### src/rtl/regfile_wr_sched_pkg.sv
// Shared types and constants for the register-file write-back scheduler.
package regfile_wr_sched_pkg;
  localparam logic [3:0] RNONE     = 4'hf;
  localparam logic [3:0] RRSP      = 4'h4;
  localparam int         WBQ_DEPTH = 4;

  typedef struct packed {
    logic [3:0]  addr;
    logic [63:0] data;
  } wbq_entry_t;
endpackage

### src/rtl/regfile_wr_sched_wbq.sv
// Circular buffer of pending register writes: 0/1/2 pushes and one pop per cycle.
module regfile_wr_sched_wbq
  import regfile_wr_sched_pkg::*;
#(
  parameter int DEPTH = WBQ_DEPTH,
  parameter int AW    = 2
) (
  input  logic                   clk_i,
  input  logic                   rst_i,
  input  logic [1:0]             push_n_i,
  input  wbq_entry_t             push0_i,
  input  wbq_entry_t             push1_i,
  input  logic                   pop_i,
  output logic [AW:0]            count_o,
  output logic [AW-1:0]          head_o,
  output wbq_entry_t [DEPTH-1:0] entries_o,
  output logic [DEPTH-1:0]       valid_o
);
  wbq_entry_t [DEPTH-1:0] mem_q;
  logic [AW-1:0] head_q, head_d, tail_q, tail_d;
  logic [AW:0]   count_q, count_d;

  always_comb begin
    head_d  = pop_i ? head_q + AW'(1) : head_q;
    tail_d  = tail_q + AW'(push_n_i);
    count_d = count_q + (AW+1)'(push_n_i) - (AW+1)'(pop_i);
  end

  always_ff @(posedge clk_i) begin
    if (rst_i) begin
      head_q  <= '0;
      tail_q  <= '0;
      count_q <= '0;
    end else begin
      head_q  <= head_d;
      tail_q  <= tail_d;
      count_q <= count_d;
    end
  end

  // Storage needs no reset: entries are only observed through valid_o / count.
  always_ff @(posedge clk_i) begin
    if (push_n_i != 2'd0) mem_q[tail_q] <= push0_i;
    if (push_n_i == 2'd2) mem_q[tail_q + AW'(1)] <= push1_i;
  end

  for (genvar i = 0; i < DEPTH; i++) begin : g_vld
    assign valid_o[i] = {1'b0, AW'(AW'(i) - head_q)} < count_q;
  end

  assign count_o   = count_q;
  assign head_o    = head_q;
  assign entries_o = mem_q;
endmodule

### src/rtl/regfile_wr_sched.sv
// Write-back scheduler: queues E/M writes, retires one per cycle, forwards queued values to decode.
module regfile_wr_sched
  import regfile_wr_sched_pkg::*;
#(
  parameter int DEPTH = WBQ_DEPTH,
  parameter int AW    = 2
) (
  input  logic        clk_i,
  input  logic        rst_i,
  input  logic        wb_valid_i,
  output logic        wb_ready_o,
  input  logic [3:0]  dstE_i,
  input  logic [63:0] valE_i,
  input  logic [3:0]  dstM_i,
  input  logic [63:0] valM_i,
  output logic        wr_en_o,
  output logic [3:0]  wr_addr_o,
  output logic [63:0] wr_data_o,
  input  logic [3:0]  rd_addr_a_i,
  input  logic [3:0]  rd_addr_b_i,
  output logic        fwd_hit_a_o,
  output logic [63:0] fwd_data_a_o,
  output logic        fwd_hit_b_o,
  output logic [63:0] fwd_data_b_o,
  output logic        empty_o
);
  logic [AW:0]            count;
  logic [AW-1:0]          head;
  wbq_entry_t [DEPTH-1:0] entries;
  logic [DEPTH-1:0]       valid;
  logic                   e_en, m_en, accept;
  logic [1:0]             n_enq, push_n;
  wbq_entry_t             push0, push1;

  // M wins when both halves target the same register (popq %rsp).
  assign e_en   = (dstE_i != RNONE) && (dstE_i != dstM_i);
  assign m_en   = (dstM_i != RNONE);
  assign n_enq  = 2'(e_en) + 2'(m_en);
  assign accept = wb_valid_i && wb_ready_o;
  assign push_n = accept ? n_enq : 2'd0;
  assign push0  = e_en ? '{addr: dstE_i, data: valE_i} : '{addr: dstM_i, data: valM_i};
  assign push1  = '{addr: dstM_i, data: valM_i};

  regfile_wr_sched_wbq #(.DEPTH(DEPTH), .AW(AW)) u_wbq (
    .clk_i     (clk_i),
    .rst_i     (rst_i),
    .push_n_i  (push_n),
    .push0_i   (push0),
    .push1_i   (push1),
    .pop_i     (wr_en_o),
    .count_o   (count),
    .head_o    (head),
    .entries_o (entries),
    .valid_o   (valid)
  );

  assign wb_ready_o = count <= (AW+1)'(DEPTH - 2);
  assign empty_o    = (count == '0);
  assign wr_en_o    = (count != '0);
  assign wr_addr_o  = wr_en_o ? entries[head].addr : RNONE;
  assign wr_data_o  = wr_en_o ? entries[head].data : 64'd0;

  // Scan oldest to newest so the last match is the newest queued value.
  always_comb begin
    logic [AW-1:0] idx;
    idx          = '0;
    fwd_hit_a_o  = 1'b0;
    fwd_data_a_o = 64'd0;
    fwd_hit_b_o  = 1'b0;
    fwd_data_b_o = 64'd0;
    for (int k = 0; k < DEPTH; k++) begin
      idx = head + AW'(k);
      if (valid[idx] && rd_addr_a_i != RNONE && entries[idx].addr == rd_addr_a_i) begin
        fwd_hit_a_o  = 1'b1;
        fwd_data_a_o = entries[idx].data;
      end
      if (valid[idx] && rd_addr_b_i != RNONE && entries[idx].addr == rd_addr_b_i) begin
        fwd_hit_b_o  = 1'b1;
        fwd_data_b_o = entries[idx].data;
      end
    end
  end
endmodule

### config.mk
export PLATFORM = asap7
export DESIGN_NAME = regfile_wr_sched
export DESIGN_NICKNAME = d
export VERILOG_FILES = /design/src/rtl/regfile_wr_sched_pkg.sv /design/src/rtl/regfile_wr_sched_wbq.sv /design/src/rtl/regfile_wr_sched.sv
export SDC_FILE = /design/constraint.sdc
export NUM_CORES = 1
export LEC_CHECK = 0
export BUFFER_PORTS_ARGS = -buffer_cell BUFx2_ASAP7_75t_R
export CORE_MARGIN = 3
export CORE_UTILIZATION = 40
export CORNER = TC
export CTS_CLUSTER_SIZE = 28
export DETAILED_ROUTE_END_ITERATION = 12
export PLACE_DENSITY = 0.65
export SLEW_MARGIN = 40
export SYNTH_ARGS = -nofsm -noshare
export SYNTH_HDL_FRONTEND = slang
export SYNTH_HIERARCHICAL = 1
export SYNTH_MINIMUM_KEEP_SIZE = 0
export SYNTH_SLANG_ARGS = --single-unit
### constraint.sdc
# times in ps, capacitances in fF
create_clock -name clk_i -period 591 [get_ports clk_i]
set_input_delay 59.1 -clock clk_i [delete_from_list [all_inputs] [get_ports clk_i]]
set_output_delay 59.1 -clock clk_i [all_outputs]
set_load 1 [all_outputs]
After elaboration in Yosys (flattened, before gate mapping)
Index checks and enable logic that the tools add are counted.

word-level totals
  register bits after elaboration = 279
  bits of input ports = 147
  output and inout port bits = 201

operators by class
  add/sub/neg operators = 12
  $lt $le $gt $ge = 13
  equality and inequality tests = 14
  muxes and demuxes = 44
  reductions and logical operators = 23

operator list
  kind                 count
  $mux 64              9
  $bmux 68 s2          4
  $bwmux 272           2
  $mux 272             2
  $mux 68              7
  $demux 68 s2         2
  $eq 4x4->1           8
  $logic_and 1x1->1    20
  $lt 2x3->1 const B   6
  $ne 4x4->1 const B   4
  $lt 2x3->1           4
  $mux 1               12
  $bmux 1 s2           4
  $add 2x1->2 const B  2
  $add 2x2->2 const B  2
  $ge 2x1->1 const B   2
  $mux 4               1
  $ne 4x4->1           1
  $sub 1x2->2 const A  2
  $sub 2x2->2 const A  2
  $add 3x2->3          1
  $le 3x2->1 const B   1
  $logic_not 3->1      1
  $reduce_bool 3->1    1
  other kinds (6)      6

Longest topological paths before layout
Gate-level depths: netlist of run 1.

  depth after elaboration = 10
  mapped depth = 16
  mapped depth without buffers = 11

Cells and area by module
Netlist of run 1, hierarchy kept.

modules (own cells, without submodules)
  module                instances  cells an instance  area an instance (um^2)  seq. area each (um^2)
  regfile_wr_sched      1          2254               220.479                  0.000
  regfile_wr_sched_wbq  1          1822               207.575                  81.356

Worst setup path before layout of run 1
No wires, ideal clock.

  path kind = reg2out
  start = register u_wbq.head_q[1], in the netlist u_wbq/head_o[1]
  end = output fwd_data_a_o[51]
  arrival = 423.7 ps
  path slack = 108.2 ps
  stages on the path, launching flop included = 17
  cell sequence = DFFHQNx1 BUFx2 INVx1 BUFx6f BUFx12f BUFx12f NAND2x1 OA211x2 AO21x1 XOR2x2 AND3x1 AND3x1 BUFx3 BUFx6f BUFx6f AOI21x1 AO22x1

between the ends
  longest elaborated chain between the ends = 10

RTL lines
  item                                               line                        RTL
  from (decl)                                        regfile_wr_sched_wbq.sv:20  logic [AW-1:0] head_q, head_d, tail_q, tail_d;
  from (signal assigned)                             regfile_wr_sched_wbq.sv:31  head_q <= '0;
  from (signal assigned)                             regfile_wr_sched_wbq.sv:35  head_q <= head_d;
  $sub 1x2->2 / $sub 2x2->2 (equally long branches)  regfile_wr_sched_wbq.sv:48  assign valid_o[i] = {1'b0, AW'(AW'(i) - head_q)} < count_q;
  $lt 2x3->1                                         regfile_wr_sched_wbq.sv:48
  $bmux 1 s2                                         regfile_wr_sched.sv:73      if (valid[idx] && rd_addr_a_i != RNONE && entries[idx].addr == rd_addr_a_i) begin
  $mux 1 (not written as such)                       regfile_wr_sched.sv:73
  $logic_and 1x1->1 (2 in series)                    regfile_wr_sched.sv:73
  $mux 64 (3 in series)                              regfile_wr_sched.sv:73
  $mux 64 (*)                                        regfile_wr_sched.sv:73
  to (decl)                                          regfile_wr_sched.sv:22      output logic [63:0] fwd_data_a_o,

Mark *: on every way between the ends. The rest lies on a longest branch, timed or not. The select of a mux whose other input is x is not followed.

Worst setup path after layout of run 1
  start = register u_wbq.head_q[1], in the netlist u_wbq/head_o[1]
  end = output fwd_data_a_o[29]

between the ends
  longest elaborated chain between the ends = 10

RTL lines
  item                             line                        RTL
  $sub 1x2->2 (*)                  regfile_wr_sched_wbq.sv:48
  $lt 2x3->1 (*)                   regfile_wr_sched_wbq.sv:48
  via valid[0]                     regfile_wr_sched.sv:30      logic [DEPTH-1:0] valid;
  $bmux 1 s2                       regfile_wr_sched.sv:73
  $mux 1 (not written as such)     regfile_wr_sched.sv:73
  $logic_and 1x1->1 (2 in series)  regfile_wr_sched.sv:73
  $mux 64 (3 in series)            regfile_wr_sched.sv:73
  $mux 64 (*)                      regfile_wr_sched.sv:73

Mark *: on every way through the listed nets, which the timed path passes. The rest lies on a longest branch. The select of a mux whose other input is x is not followed.

==> results of run 1 <==
[report_power, final]
part | internal, mW | leakage, nW | total [mW] | switching, mW
logic | 2.56 | 411 | 5.18 | 2.62
registers | 1.08 | 63.9 | 1.28 | 0.204
clock network | 0.274 | 12.2 | 0.501 | 0.227
[layout by cell type (no fill, tap or decap), types with 71 or more instances in the layout]
cell type,instances
AND2x2,506
AO21x1,669
AO221x1,71
AOI21x1,109
BUFx2,255
BUFx3,162
DFFHQNx1,276
INVx1,527
NAND2x1,493
NOR2x1,156
OA211x2,171
OA21x2,369
[metrics by stage]
stage                     TNS, ps  area (um2)  hold slack, ps  setup WS (ps)  utilization, %
after detailed placement        0         447            65.3           18.0            42.2
after global placement          0         445            65.1           23.7            42.1
final                        -388         480            8.16          -13.2            45.3
after global routing        -1737         480            5.33          -24.2            45.3
after CTS                   -31.8         465            1.28          -6.50            44.0
after floorplan                 0         428            64.3            108               -
[worst register-to-register path, stage delays in order, from the launching register on]
cell,delay (ps)
DFFHQNx1,75
INVx1,34
AOI21x1,32
AND4x1,72
OR2x6,43
AND3x1,53
OR2x6,59
BUFx10,57
NOR2x1,27
AO21x1,24
[worst max-delay path by stage]
stage / start / end / slack (ps) / depth (start not counted)
CTS: u_wbq/head_o[0]$_SDFFE_PP0P_ / fwd_data_a_o[29] / -7 / 13
global route: u_wbq/head_o[1]$_SDFFE_PP0P_ / fwd_data_a_o[29] / -24 / 16
global placement: u_wbq/head_o[1]$_SDFFE_PP0P_ / fwd_data_a_o[7] / 24 / 13
detailed placement: u_wbq/head_o[1]$_SDFFE_PP0P_ / fwd_data_a_o[19] / 18 / 13
floorplan: u_wbq/head_o[1]$_SDFFE_PP0P_ / fwd_data_a_o[51] / 108 / 16
finish: u_wbq/head_o[1]$_SDFFE_PP0P_ / fwd_data_a_o[29] / -13 / 16
[sequential cells by signal, indices dropped and copies added, names as in the netlist]
register         cells
u_wbq/tail_q         2
u_wbq/head_o         2
u_wbq/count_o        3
u_wbq/entries_o    272
[layout make-up]
class | count | area (um2) | area share [%]
multi-input cells | 2905 | 294 | 61.3
flip-flops and latches | 279 | 81.4 | 17.0
repair buffers | 552 | 63.0 | 13.1
inverters | 537 | 24.0 | 5.00
well taps | 301 | 8.78 | 1.83
clock buffers | 27 | 7.54 | 1.57
clock inverters | 4 | 0.598 | 0.125
repair inverters | 3 | 0.292 | 0.0608
[kinds of logic (layout without fill, tap and decap cells)]
logic type / Yosys count / after routing
simple gates: 1288 / 1288
buf+inv: 892 / 1123
flops: 279 / 279
compound gates: 1571 / 1571
xor+xnor: 43 / 43
fa+ha+maj: 3 / 3
[routing by layer]
metal  share of wire [%]  vias up  track usage, %
M1                     -    14017               -
M2                    35    20493            23.4
M3                    46     2777            21.0
M4                    15      351            4.78
M5                   4.3       10            2.68
M6                     0        4               0
M7                 0.034        -               0
[what timing repair did]
action                     4_1_cts  5_1_grt
hold endpoints to repair         9        0
setup buffers                   38       18
pin swaps                       33       87
gates cloned                    15       24
hold buffers                     5        0
resized for setup              102      164
setup endpoints to repair      130      129
==> impl_results.rst, run 1 <==
.. list-table::
   :header-rows: 1

   * - Metric
     - Value
   * - Result of the run
     - complete, but fails checks
   * - Violations in the final reports
     - negative setup slack
   * - Number of buffers inserted during clock tree synthesis
     - 19
   * - Max incr delay on CP
     - 69 ps
   * - Number of setup violations in the final report
     - 70
   * - Combinational family with the most area after synthesis
     - compound AO/OA/AOI/OAI gates
   * - Peak supply drop
     - 6.50 mV
   * - Simple-gate share of the synthesized area
     - 27.0%
   * - Final Skew
     - 7.72 ps
   * - GRT Overall Usage
     - 10.6%
   * - Total Wirelength
     - 14600 um
   * - Wire length the detailed router placed on M2
     - 5090 um
   * - Wire length of the first global-routing pass
     - 19800 um
   * - Largest net degree at the start of global routing
     - 136
   * - Final global-route overflow total
     - 0
   * - Reg-to-Reg End
     - u_wbq/entries_o[159]$_DFF_P_
   * - Synth area leader
     - DFFHQNx1
   * - Worst Hold Depth
     - 3
   * - DR WL M3
     - 6740 um
   * - Synthesized Nets
     - 4224
   * - Clock-pin slew of the registers on the worst-case setup and hold paths
     - 16 ps
   * - Synth cell count leaders
     - 677 x AO21x1, 532 x INVx1, 506 x AND2x2
   * - Fraction of the yosys area taken by sequential cells
     - 19.0%
   * - Non-filler cells, final
     - 4608
   * - F_max
     - 1.66 GHz
   * - Die span in y
     - 38.7 um
   * - Fraction of layout cells with a size suffix above 1
     - 41.4%
   * - Sort of element at the end of the critical path
     - output pin
   * - Starting DRC count in detailed routing
     - 754
   * - Master cell of the clock root buffer
     - BUFx8
   * - Endpoint of the worst hold path
     - u_wbq/head_o[1]$_SDFFE_PP0P_
   * - Vias in the first global route
     - 32006
   * - Most common cell on crit path
     - BUFx12f
   * - CTS Buffer Depth
     - 3
   * - Area growth, synth to finish
     - 12.1%
   * - Antenna Cells
     - 0
   * - Weighted congestion at the end of routability-driven global placement
     - 0.593
   * - Primary FF master, synth
     - DFFHQNx1
   * - Total Die Area
     - 0.00150 mm2
   * - Number of library cell types mapped by synthesis
     - 45
   * - Transition time at the pin with the least slew margin
     - 163 ps
   * - Via-to-Cell Ratio
     - 8.17
   * - Classification of the worst-slack hold path
     - in2reg
   * - Placed Cells
     - 4472
   * - Final HPWL DP
     - 9790 um
   * - M4 wire length
     - 2160 um
   * - CORE AREA
     - 0.00106 mm2
   * - Setup repair after global routing missed its margin
     - yes
   * - Maximum fanout encountered on the critical timing path
     - 7
   * - Final routed wire length divided by cell count
     - 3.17 um
   * - Remaining antenna violation count
     - 0
   * - Crit path DAT
     - 545 ps
   * - Post-synthesis share of cell area spent on full adders, half adders and majority gates
     - 0.109%
   * - Number of buffer and inverter stages on the critical path
     - 6
   * - Ys Warns
     - 33
   * - Hold Path Origin
     - rst_i
   * - Vias
     - 37652
   * - Detailed-route DRC error count
     - 0
   * - Latest clock arrival within the worst-skew pair
     - 90 ps
   * - Critical path type
     - reg2out
   * - Final slew viol count
     - 0
   * - Worst-case register-to-register setup slack
     - 106 ps
   * - Drt pass-1 iters
     - 7
   * - Family with the most delay on the worst path
     - buffers and inverters
   * - TritonCTS clock tree
     - built
   * - Fill cell total of the finished layout
     - 5710
   * - Mean area per synthesized cell
     - 0.105 um2
   * - Port-buffer cells
     - 347
   * - Final period util
     - 102%
   * - Horizontal die dimension
     - 38.7 um
   * - Max H-tree Level
     - 1
   * - Worst reg2reg path startpoint
     - u_wbq/count_o[2]$_SDFF_PP0_
   * - Effective utilization at floorplan
     - 40.4%
   * - Cell with the most instances after synthesis
     - AO21x1
   * - Required time of the critical path
     - 532 ps
   * - Critical-path top delay cell
     - DFFHQNx2
   * - Total power density per cell area
     - 14500 mW/mm2
   * - Number of violations of the max-capacitance limit
     - 0
   * - Post-synthesis register bit count
     - 279
   * - Critical Path, Cell by Cell
     - INVx5 > BUFx12f > BUFx6f > NAND2x1 > AO21x1 > NAND2x1 > OA211x2 > AO21x1 > NOR2x1 > AND3x1 > AND3x4 > NOR2x2 > BUFx12f > BUFx12f > AOI221x1 > BUFx3
   * - Number of standard cells after synthesis
     - 4076
   * - Number of placement rows
     - 120
   * - Number of cell instances on the worst register-to-register path
     - 9
   * - Synth async-reset ratio
     - 0%
   * - I/O pins
     - 348
   * - Leakage power summed over all cells
     - 487 nW
   * - Endpoints failing hold
     - 0
   * - Fin worst setup slack
     - -13.2 ps
   * - Slew margin rel.
     - 49.0%
   * - Post-synthesis share of cell area spent on xor and xnor gates
     - 1.63%
   * - Area share of the largest cell type after synthesis
     - 19.0%
   * - Sort of element at the start of the critical path
     - flip-flop
   * - Compound-cell area share of the yosys netlist
     - 39.8%
   * - Top cells by area in the synthesized netlist
     - DFFHQNx1 19%, AO21x1 14%, AND2x2 10%, NAND2x1 10%, OA21x2 8.8%
   * - Syn Std Cell Area
     - 428 um2
   * - Post-layout total power
     - 6.97 mW
   * - Time the final worst path needs with I/O delays and setup
     - 604 ps
   * - CTS sink cnt
     - 279
   * - Post-layout net count
     - 4445
(Power assumes the default switching activity.)
==> run 2, diff against run 1 <==
--- a/config.mk
+++ b/config.mk
@@ -6,6 +6,7 @@
 export NUM_CORES = 1
 export LEC_CHECK = 0
 export BUFFER_PORTS_ARGS = -buffer_cell BUFx2_ASAP7_75t_R
+export CAP_MARGIN = 10
 export CORE_MARGIN = 3
 export CORE_UTILIZATION = 40
 export CORNER = TC
@@ -15,6 +16,4 @@
 export SLEW_MARGIN = 40
 export SYNTH_ARGS = -nofsm -noshare
 export SYNTH_HDL_FRONTEND = slang
-export SYNTH_HIERARCHICAL = 1
-export SYNTH_MINIMUM_KEEP_SIZE = 0
 export SYNTH_SLANG_ARGS = --single-unit
==> impl_results.rst, run 2 <==
.. list-table::
   :header-rows: 1

   * - Metric
     - Value
   * - Result of the run
     - complete, but fails checks
   * - Violations in the final reports
     - negative setup slack
   * - Detailed-route DRC error count
     - 0 (unchanged)
   * - Final slew viol count
     - 0 (unchanged)
   * - Fraction of layout cells with a size suffix above 1
     - 39.8% (-1.6 points)
   * - Sort of element at the end of the critical path
     - output pin
   * - Synthesized Nets
     - 4021 (-4.8%)
   * - GRT Overall Usage
     - 12.0% (+1.4 points)
   * - Number of library cell types mapped by synthesis
     - 47 (+4.4%)
   * - Port-buffer cells
     - 347 (unchanged)
   * - Slew margin rel.
     - 32.4% (-17 points)
   * - Number of setup violations in the final report
     - 81 (+16%)
   * - Starting DRC count in detailed routing
     - 1090 (+45%)
   * - Number of violations of the max-capacitance limit
     - 0 (unchanged)
   * - Max H-tree Level
     - 1 (unchanged)
   * - Via-to-Cell Ratio
     - 9.54 (+17%)
   * - TritonCTS clock tree
     - built
   * - Number of standard cells after synthesis
     - 3874 (-5.0%)
   * - Setup repair after global routing missed its margin
     - yes
   * - Post-synthesis register bit count
     - 279 (unchanged)
   * - Required time of the critical path
     - 532 ps (about the same)
   * - Peak supply drop
     - 4.72 mV (-27%)
   * - Synth cell count leaders
     - 653 x AO21x1, 397 x BUFx2, 388 x AND3x1
   * - Post-layout net count
     - 4154 (-6.5%)
   * - Wire length the detailed router placed on M2
     - 5490 um (+7.8%)
   * - Horizontal die dimension
     - 38.6 um (-0.18%)
   * - Area share of the largest cell type after synthesis
     - 19.1% (+0.083 points)
   * - Mean area per synthesized cell
     - 0.110 um2 (+4.8%)
   * - Post-layout util
     - 44.3% (-1.1 points)
   * - Vias
     - 41193 (+9.4%)
   * - Latest clock arrival within the worst-skew pair
     - 90 ps (about the same)
   * - Ys Warns
     - 1 (-97%)
   * - Final routed wire length divided by cell count
     - 3.88 um (+22%)
   * - Most common cell on crit path
     - BUFx12f
   * - Post-layout total power
     - 5.72 mW (-18%)
   * - Top cells by area in the synthesized netlist
     - DFFHQNx1 19%, AO21x1 13%, AND3x1 8.0%, BUFx2 6.8%, OA21x2 6.6%
   * - I/O pins
     - 348 (unchanged)
   * - Time the final worst path needs with I/O delays and setup
     - 627 ps (+22.9 ps)
   * - Crit path DAT
     - 568 ps (+23 ps)
   * - Area of the multi-input gates
     - 298 um2 (+1.1%)
   * - Endpoints failing hold
     - 0 (unchanged)
   * - Max incr delay on CP
     - 77 ps (+8 ps)
   * - F_max
     - 1.59 GHz (-3.7%)
   * - Classification of the worst-slack hold path
     - in2reg
   * - Effective utilization at floorplan
     - 40.3% (-0.11 points)
   * - Maximum fanout encountered on the critical timing path
     - 90 (+83)
   * - Drt pass-1 iters
     - 4 (-3)
   * - M4 wire length
     - 2650 um (+22%)
   * - Fraction of the yosys area taken by sequential cells
     - 19.1% (+0.083 points)
   * - Fill cell total of the finished layout
     - 5512 (-3.5%)
   * - Total power density per cell area
     - 12200 mW/mm2 (-16%)
   * - Number of placement rows
     - 120 (unchanged)
   * - Final Skew
     - 9.16 ps (+1.43 ps)
   * - Final period util
     - 106% (+3.9 points)
   * - Number of buffers inserted during clock tree synthesis
     - 18 (-1)
   * - Transition time at the pin with the least slew margin
     - 216 ps (+53.3 ps)
   * - Fin worst setup slack
     - -36.1 ps (-22.9 ps)
   * - Remaining antenna violation count
     - 0 (unchanged)
   * - Most frequent standard cell in the layout excluding fill and tap cells
     - AO21x1
   * - Weighted congestion at the end of routability-driven global placement
     - 0.605 (+2.1%)
   * - Total Die Area
     - 0.00149 mm2 (-0.37%)
   * - Synth area leader
     - DFFHQNx1
   * - Wire length of the first global-routing pass
     - 22000 um (+11%)
   * - Register Area
     - 81.4 um2 (about the same)
   * - Final global-route overflow total
     - 0 (unchanged)
   * - Sort of element at the start of the critical path
     - flip-flop
   * - CTS sink cnt
     - 279 (unchanged)
   * - Vias in the first global route
     - 33331 (+4.1%)
   * - Die span in y
     - 38.6 um (-0.18%)
   * - CTS Buffer Depth
     - 3 (unchanged)
   * - Master cell of the clock root buffer
     - BUFx8
   * - Cell with the most instances after synthesis
     - AO21x1
   * - Critical-path top delay cell
     - DFFHQNx3
   * - Primary FF master, synth
     - DFFHQNx1
   * - Critical Path, Cell by Cell
     - BUFx12f > BUFx12f > BUFx10 > BUFx16f > OA211x2 > AO21x1 > AND4x1 > AO221x1 > AO22x2 > BUFx2
   * - CORE AREA
     - 0.00106 mm2 (-0.17%)
   * - Synth async-reset ratio
     - 0% (unchanged)
   * - DR WL M3
     - 7650 um (+13%)
   * - Final HPWL DP
     - 10700 um (+9.4%)
   * - Leakage power summed over all cells
     - 446 nW (-8.4%)
   * - Antenna Cells
     - 0 (unchanged)
   * - Largest net degree at the start of global routing
     - 163 (+20%)
   * - Area growth, synth to finish
     - 9.73%
   * - Flip-flop count of the largest register, all copies and words added
     - 272 (unchanged)
   * - Critical path type
     - reg2out
   * - Syn Std Cell Area
     - 426 um2 (-0.44%)
   * - Clock-pin slew of the registers on the worst-case setup and hold paths
     - 20 ps (+4 ps)
   * - Total Wirelength
     - 16800 um (+15%)
   * - Most frequent cells in the layout
     - 645 x AO21x1, 388 x AND3x1, 352 x BUFx2
## run 2: changes by cell type in the layout (fill, tap and decap cells not counted), moves of 141 or more
cell | before | now
INVx1 | 527 | 283
AND3x1 | 56 | 388
AND4x1 | 8 | 205
NOR2x1 | 156 | 15
NAND2x1 | 493 | 277
AND2x2 | 506 | 202
## run 2: final timing paths
check / slack [ps] / depth (start not counted) / start / end
max: -36 / 10 / u_wbq.head_o[0]$_SDFFE_PP0P_ / fwd_data_a_o[14]
min: 2 / 2 / dstM_i[3] / u_wbq.entries_o[67]$_DFF_P_
max reg2reg: 132 / 8 / u_wbq.count_o[2]$_SDFF_PP0_ / u_wbq.entries_o[177]$_DFF_P_
min reg2reg: 65 / 1 / u_wbq.entries_o[134]$_DFF_P_ / u_wbq.entries_o[134]$_DFF_P_
## run 2: where the power goes
group / switching [mW] / total [mW] / internal (mW)
Sequential: 0.172 / 1.16 / 0.985
Clock: 0.224 / 0.492 / 0.268
Combinational: 2.09 / 4.07 / 1.98
Total: 2.48 / 5.72 / 3.24
## run 2: routing by layer
layer / global-route usage (%) / up-vias / part of all wire (%)
M3: 23.4 / 3841 / 46
M6: 0 / 0 / 0.0060
M1: - / 14362 / -
M5: 4.21 / 2 / 5.9
M4: 4.48 / 556 / 16
M7: 0 / - / 0
M2: 26.5 / 22432 / 33
## run 2: what timing repair did
| action | 4_1_cts | 5_1_grt |
|---|---|---|
| setup buffers | 12 | 46 |
| hold buffers | 19 | 0 |
| gates cloned | 3 | 23 |
| hold endpoints to repair | 71 | 0 |
| resized for setup | 15 | 130 |
| setup endpoints to repair | 130 | 125 |
| pin swaps | 4 | 42 |
## run 2: metrics by stage
stage,hold slack (ps),cells,worst slack [ps],area (um2),TNS (ps)
after floorplan,56.7,3874,172,426,0
final,2.30,4320,-36.1,468,-853
after global placement,60.8,4170,35.4,436,0
after detailed placement,61.1,4172,31.4,437,0
after global routing,0.940,4320,-20.5,468,-898
after CTS,0.813,4238,0.0414,449,0
## run 2: logic make-up after synthesis
family,synth area share [%]
simple gates,26.2
fa+ha+maj,0.0308
buf+inv,11.5
xor+xnor,1.55
compound gates,41.6
flops,19.1
## run 2: final cells by class
| cell class | count | share of cell area (%) |
|---|---|---|
| clock buffer | 29 | 1.60 |
| clock inverter | 3 | 0.112 |
| inverter | 287 | 2.72 |
| multi-input combinational | 2851 | 63.6 |
| sequential | 279 | 17.4 |
| tap | 301 | 1.88 |
| timing repair buffer | 569 | 12.6 |
| timing repair inverter | 1 | 0.0187 |
## run 2: critical path, delay by kind of cell (launching register included)
kind,cells,cell delay [ps]
compound gates,4,170
simple gates,1,25
flops,1,77
buf+inv,5,134
==> run 3, diff against run 2 <==
--- a/config.mk
+++ b/config.mk
@@ -5,6 +5,7 @@
 export SDC_FILE = /design/constraint.sdc
 export NUM_CORES = 1
 export LEC_CHECK = 0
+export ABC_AREA = 1
 export BUFFER_PORTS_ARGS = -buffer_cell BUFx2_ASAP7_75t_R
 export CAP_MARGIN = 10
 export CORE_MARGIN = 3
==> impl_results.rst, run 3 <==
.. list-table::
   :header-rows: 1

   * - Metric
     - Value
   * - Result of the run
     - complete, but fails checks
   * - Violations in the final reports
     - negative setup slack
   * - Number of violations of the max-capacitance limit
     - 0 (unchanged)
   * - Worst-case register-to-register setup slack
     - 128 ps (-4 ps)
   * - Largest net degree at the start of global routing
     - 127 (-22%)
   * - Wire length the detailed router placed on M2
     - 5200 um (-5.4%)
   * - Max incr delay on CP
     - 78 ps (about the same)
   * - Remaining antenna violation count
     - 0 (unchanged)
   * - Mean area per synthesized cell
     - 0.115 um2 (+4.7%)
   * - Placed Cells
     - 4165 (-0.17%)
   * - Sort of element at the start of the critical path
     - flip-flop
   * - Effective utilization at floorplan
     - 40.6% (+0.27 points)
   * - Non-filler cells, final
     - 4371 (+1.2%)
   * - Final routed wire length divided by cell count
     - 3.25 um (-16%)
   * - Vias in the first global route
     - 31195 (-6.4%)
   * - M4 wire length
     - 1910 um (-28%)
   * - Detailed-route DRC error count
     - 0 (unchanged)
   * - Number of cell instances on the worst register-to-register path
     - 11 (+3)
   * - Fraction of the yosys area taken by sequential cells
     - 18.9% (-0.22 points)
   * - Number of placement rows
     - 120 (unchanged)
   * - Final HPWL DP
     - 10000 um (-6.1%)
   * - Primary FF master, synth
     - DFFHQNx1
   * - Peak supply drop
     - 5.60 mV (+19%)
   * - Most frequent cells in the layout
     - 642 x AND2x2, 581 x AO21x1, 505 x OAI21x1
   * - CTS Buffer Depth
     - 3 (unchanged)
   * - Time the final worst path needs with I/O delays and setup
     - 611 ps (-16.3 ps)
   * - Max H-tree Level
     - 1 (unchanged)
   * - Total Die Area
     - 0.00151 mm2 (+0.98%)
   * - Fin worst setup slack
     - -19.8 ps (+16.3 ps)
   * - Fraction of layout cells with a size suffix above 1
     - 35.8% (-4.1 points)
   * - Total net switching power
     - 3.13 mW (+26%)
   * - Die span in y
     - 38.8 um (+0.49%)
   * - Area share of the largest cell type after synthesis
     - 18.9% (-0.22 points)
   * - GRT Overall Usage
     - 10.3% (-1.7 points)
   * - Final period util
     - 103% (-2.8 points)
   * - Cell with the most instances after synthesis
     - AND2x2
   * - Top metal layer carrying routed signals
     - M7
   * - Final Skew
     - 8.28 ps (-0.880 ps)
   * - Flip-flop count of the largest register, all copies and words added
     - 272 (unchanged)
   * - Area growth, synth to finish
     - 13.8%
   * - TritonCTS clock tree
     - built
   * - Cell internal pwr
     - 3.28 mW (+1.3%)
   * - Worst reg2reg path startpoint
     - u_wbq.count_o[2]$_SDFF_PP0_
   * - Transition time at the pin with the least slew margin
     - 208 ps (-8.34 ps)
   * - Syn Std Cell Area
     - 431 um2 (+1.2%)
   * - Port-buffer cells
     - 347 (unchanged)
   * - Crit. Startpoint
     - u_wbq.head_o[0]$_SDFFE_PP0P_
   * - Family with the most delay on the worst path
     - buffers and inverters
   * - Synth cell count leaders
     - 647 x AND2x2, 586 x AO21x1, 505 x OAI21x1
   * - Endpoints failing hold
     - 0 (unchanged)
   * - Total power density per cell area
     - 13100 mW/mm2 (+6.7%)
   * - Leakage power summed over all cells
     - 495 nW (+11%)
   * - Critical-path top delay cell
     - BUFx4
   * - Post-layout total power
     - 6.41 mW (+12%)
   * - Maximum fanout encountered on the critical timing path
     - 63 (-30%)
   * - Classification of the worst-slack hold path
     - in2reg
   * - Via-to-Cell Ratio
     - 8.30 (-13%)
   * - Synth area leader
     - DFFHQNx1
   * - Synthesized Nets
     - 3890 (-3.3%)
   * - Logic gate share of total power
     - 73.6% (+2.4 points)
   * - Weighted congestion at the end of routability-driven global placement
     - 0.590 (-2.5%)
   * - Number of setup violations in the final report
     - 58 (-28%)
   * - Hold Path Origin
     - rst_i
   * - Number of buffers inserted during clock tree synthesis
     - 18 (unchanged)
   * - Reg power frac
     - 19.1% (-1.1 points)
   * - Wire length of the first global-routing pass
     - 19600 um (-11%)
   * - Slew margin rel.
     - 35.0% (+2.6 points)
   * - Antenna Cells
     - 0 (unchanged)
   * - Horizontal die dimension
     - 38.8 um (+0.49%)
   * - Logic depth of the worst path, buffers included
     - 12 (+2)
   * - DR WL M3
     - 6470 um (-15%)
   * - Number of standard cells after synthesis
     - 3743 (-3.4%)
   * - CTS sink cnt
     - 279 (unchanged)
   * - Fill cell total of the finished layout
     - 5506 (-0.11%)
   * - CORE AREA
     - 0.00106 mm2 (+0.50%)
   * - Total non-filler cell area in the finished layout
     - 490 um2 (+4.9%)
   * - Crit path DAT
     - 552 ps (-16 ps)
   * - Vias
     - 36283 (-12%)
   * - Reg-to-Reg End
     - u_wbq.entries_o[107]$_DFF_P_
   * - Switching part of the total
     - 48.8% (+5.4 points)
   * - Post-layout util
     - 46.2% (+1.9 points)
   * - Top cells by area in the synthesized netlist
     - DFFHQNx1 19%, OAI21x1 14%, AND2x2 13%, AO21x1 12%, AOI22x1 9.2%
   * - Number of library cell types mapped by synthesis
     - 32 (-32%)
   * - Clock network fraction of total power
     - 7.3% (-1.3 points)
   * - F_max
     - 1.64 GHz (+2.7%)
   * - Final slew viol count
     - 0 (unchanged)
   * - Ys Warns
     - 1 (unchanged)
   * - Post-synthesis register bit count
     - 279 (unchanged)
   * - Number of buffer and inverter stages on the critical path
     - 4 (-1)
   * - Final global-route overflow total
     - 0 (unchanged)
   * - Synth async-reset ratio
     - 0% (unchanged)
   * - Endpoint of the worst hold path
     - u_wbq.tail_q[1]$_SDFF_PP0_
   * - Total Wirelength
     - 14200 um (-15%)
   * - Master cell of the clock root buffer
     - BUFx8
   * - Most frequent standard cell in the layout excluding fill and tap cells
     - AND2x2
   * - Worst Hold Depth
     - 4 (+2)
   * - I/O pins
     - 348 (unchanged)
   * - Worst setup slack after placement
     - 62.2 ps (+30.8 ps)
   * - Critical Path, Cell by Cell
     - BUFx4f > BUFx16f > BUFx4 > AND2x2 > AO21x1 > NOR2x1 > AO21x1 > NOR3x1 > NOR2x2 > OAI21x1 > NAND2x1 > BUFx3
   * - Starting DRC count in detailed routing
     - 597 (-45%)
   * - Sort of element at the end of the critical path
     - output pin
   * - Drt pass-1 iters
     - 4 (unchanged)
   * - Cell Area, Placed
     - 453 um2 (+3.6%)
   * - Required time of the critical path
     - 532 ps (about the same)
   * - Setup repair after global routing missed its margin
     - yes
   * - Post-layout net count
     - 4205 (+1.2%)
   * - Latest clock arrival within the worst-skew pair
     - 92 ps (+2 ps)
   * - Most common cell on crit path
     - AO21x1
   * - Clock-pin slew of the registers on the worst-case setup and hold paths
     - 18 ps (-2 ps)
   * - Critical path type
     - reg2out
## run 3: worst max path at each step
stage	to	slack (ps)
detailed placement	fwd_data_b_o[13]	62
finish	fwd_data_b_o[0]	-20
global route	fwd_data_a_o[30]	-29
floorplan	fwd_hit_a_o	189
CTS	fwd_data_b_o[0]	-3
global placement	fwd_data_a_o[21]	48
## run 3: metal layers
layer  GRT usage [%]  vias up
M1                 -    13400
M2              24.1    20013
M3              19.6     2505
M4              3.62      361
M5              2.78        2
M6                 0        2
M7             0.117        -
## run 3: kinds of logic (layout without fill, tap and decap cells)
group           count (synthesis)  in the layout  synth area share [%]
compound gates               1580           1580                  40.6
xor+xnor                       25             25                 0.950
buf+inv                       519            846                  8.74
flops                         279            279                  18.9
simple gates                 1340           1340                  30.8
## run 3: stage by stage
stage / TNS [ps] / hold WS (ps)
3_5_place_dp: 0 / 53.4
4_1_cts: -28.3 / 3.16
5_1_grt: -1719 / 7.50
2_1_floorplan: 0 / 51.7
3_3_place_gp: 0 / 52.9
6_report: -396 / 11.1
## run 3: worst reg2reg max path, stage delays in order, from the launching register on
cell	delay [ps]
DFFHQNx1	62
INVx2	18
AO21x1	35
INVx3	15
NAND2x1	18
OR4x1	79
NOR2x2	34
BUFx3	50
BUFx16f	44
BUFx10	51
AOI22x1	25
OAI21x1	12
## run 3: final cells by class
| class | count | area (um2) | share of cell area (%) |
|---|---|---|---|
| repair inverters | 2 | 0.233 | 0.0476 |
| multi-input cells | 2945 | 318 | 64.7 |
| well taps | 301 | 8.78 | 1.79 |
| repair buffers | 649 | 67.1 | 13.7 |
| flip-flops and latches | 279 | 81.4 | 16.6 |
| clock buffers | 25 | 6.71 | 1.37 |
| clock inverters | 7 | 1.18 | 0.241 |
| inverters | 163 | 7.52 | 1.53 |
## run 3: repair_timing
item,4_1_cts,5_1_grt
gates cloned,1,22
setup buffers,15,59
setup endpoints to repair,130,130
hold buffers,70,0
pin swaps,5,50
resized for setup,32,170
hold endpoints to repair,275,0
## run 3: power by group through the flow
stage	clock network (mW)	logic, mW	registers [mW]
4_1_cts	0.473	4.32	1.22
5_1_grt	0.489	4.89	1.24
2_1_floorplan	0	3.67	1.20
3_5_place_dp	0	4.26	1.24
3_3_place_gp	0	4.20	1.24
6_report	0.469	4.71	1.22
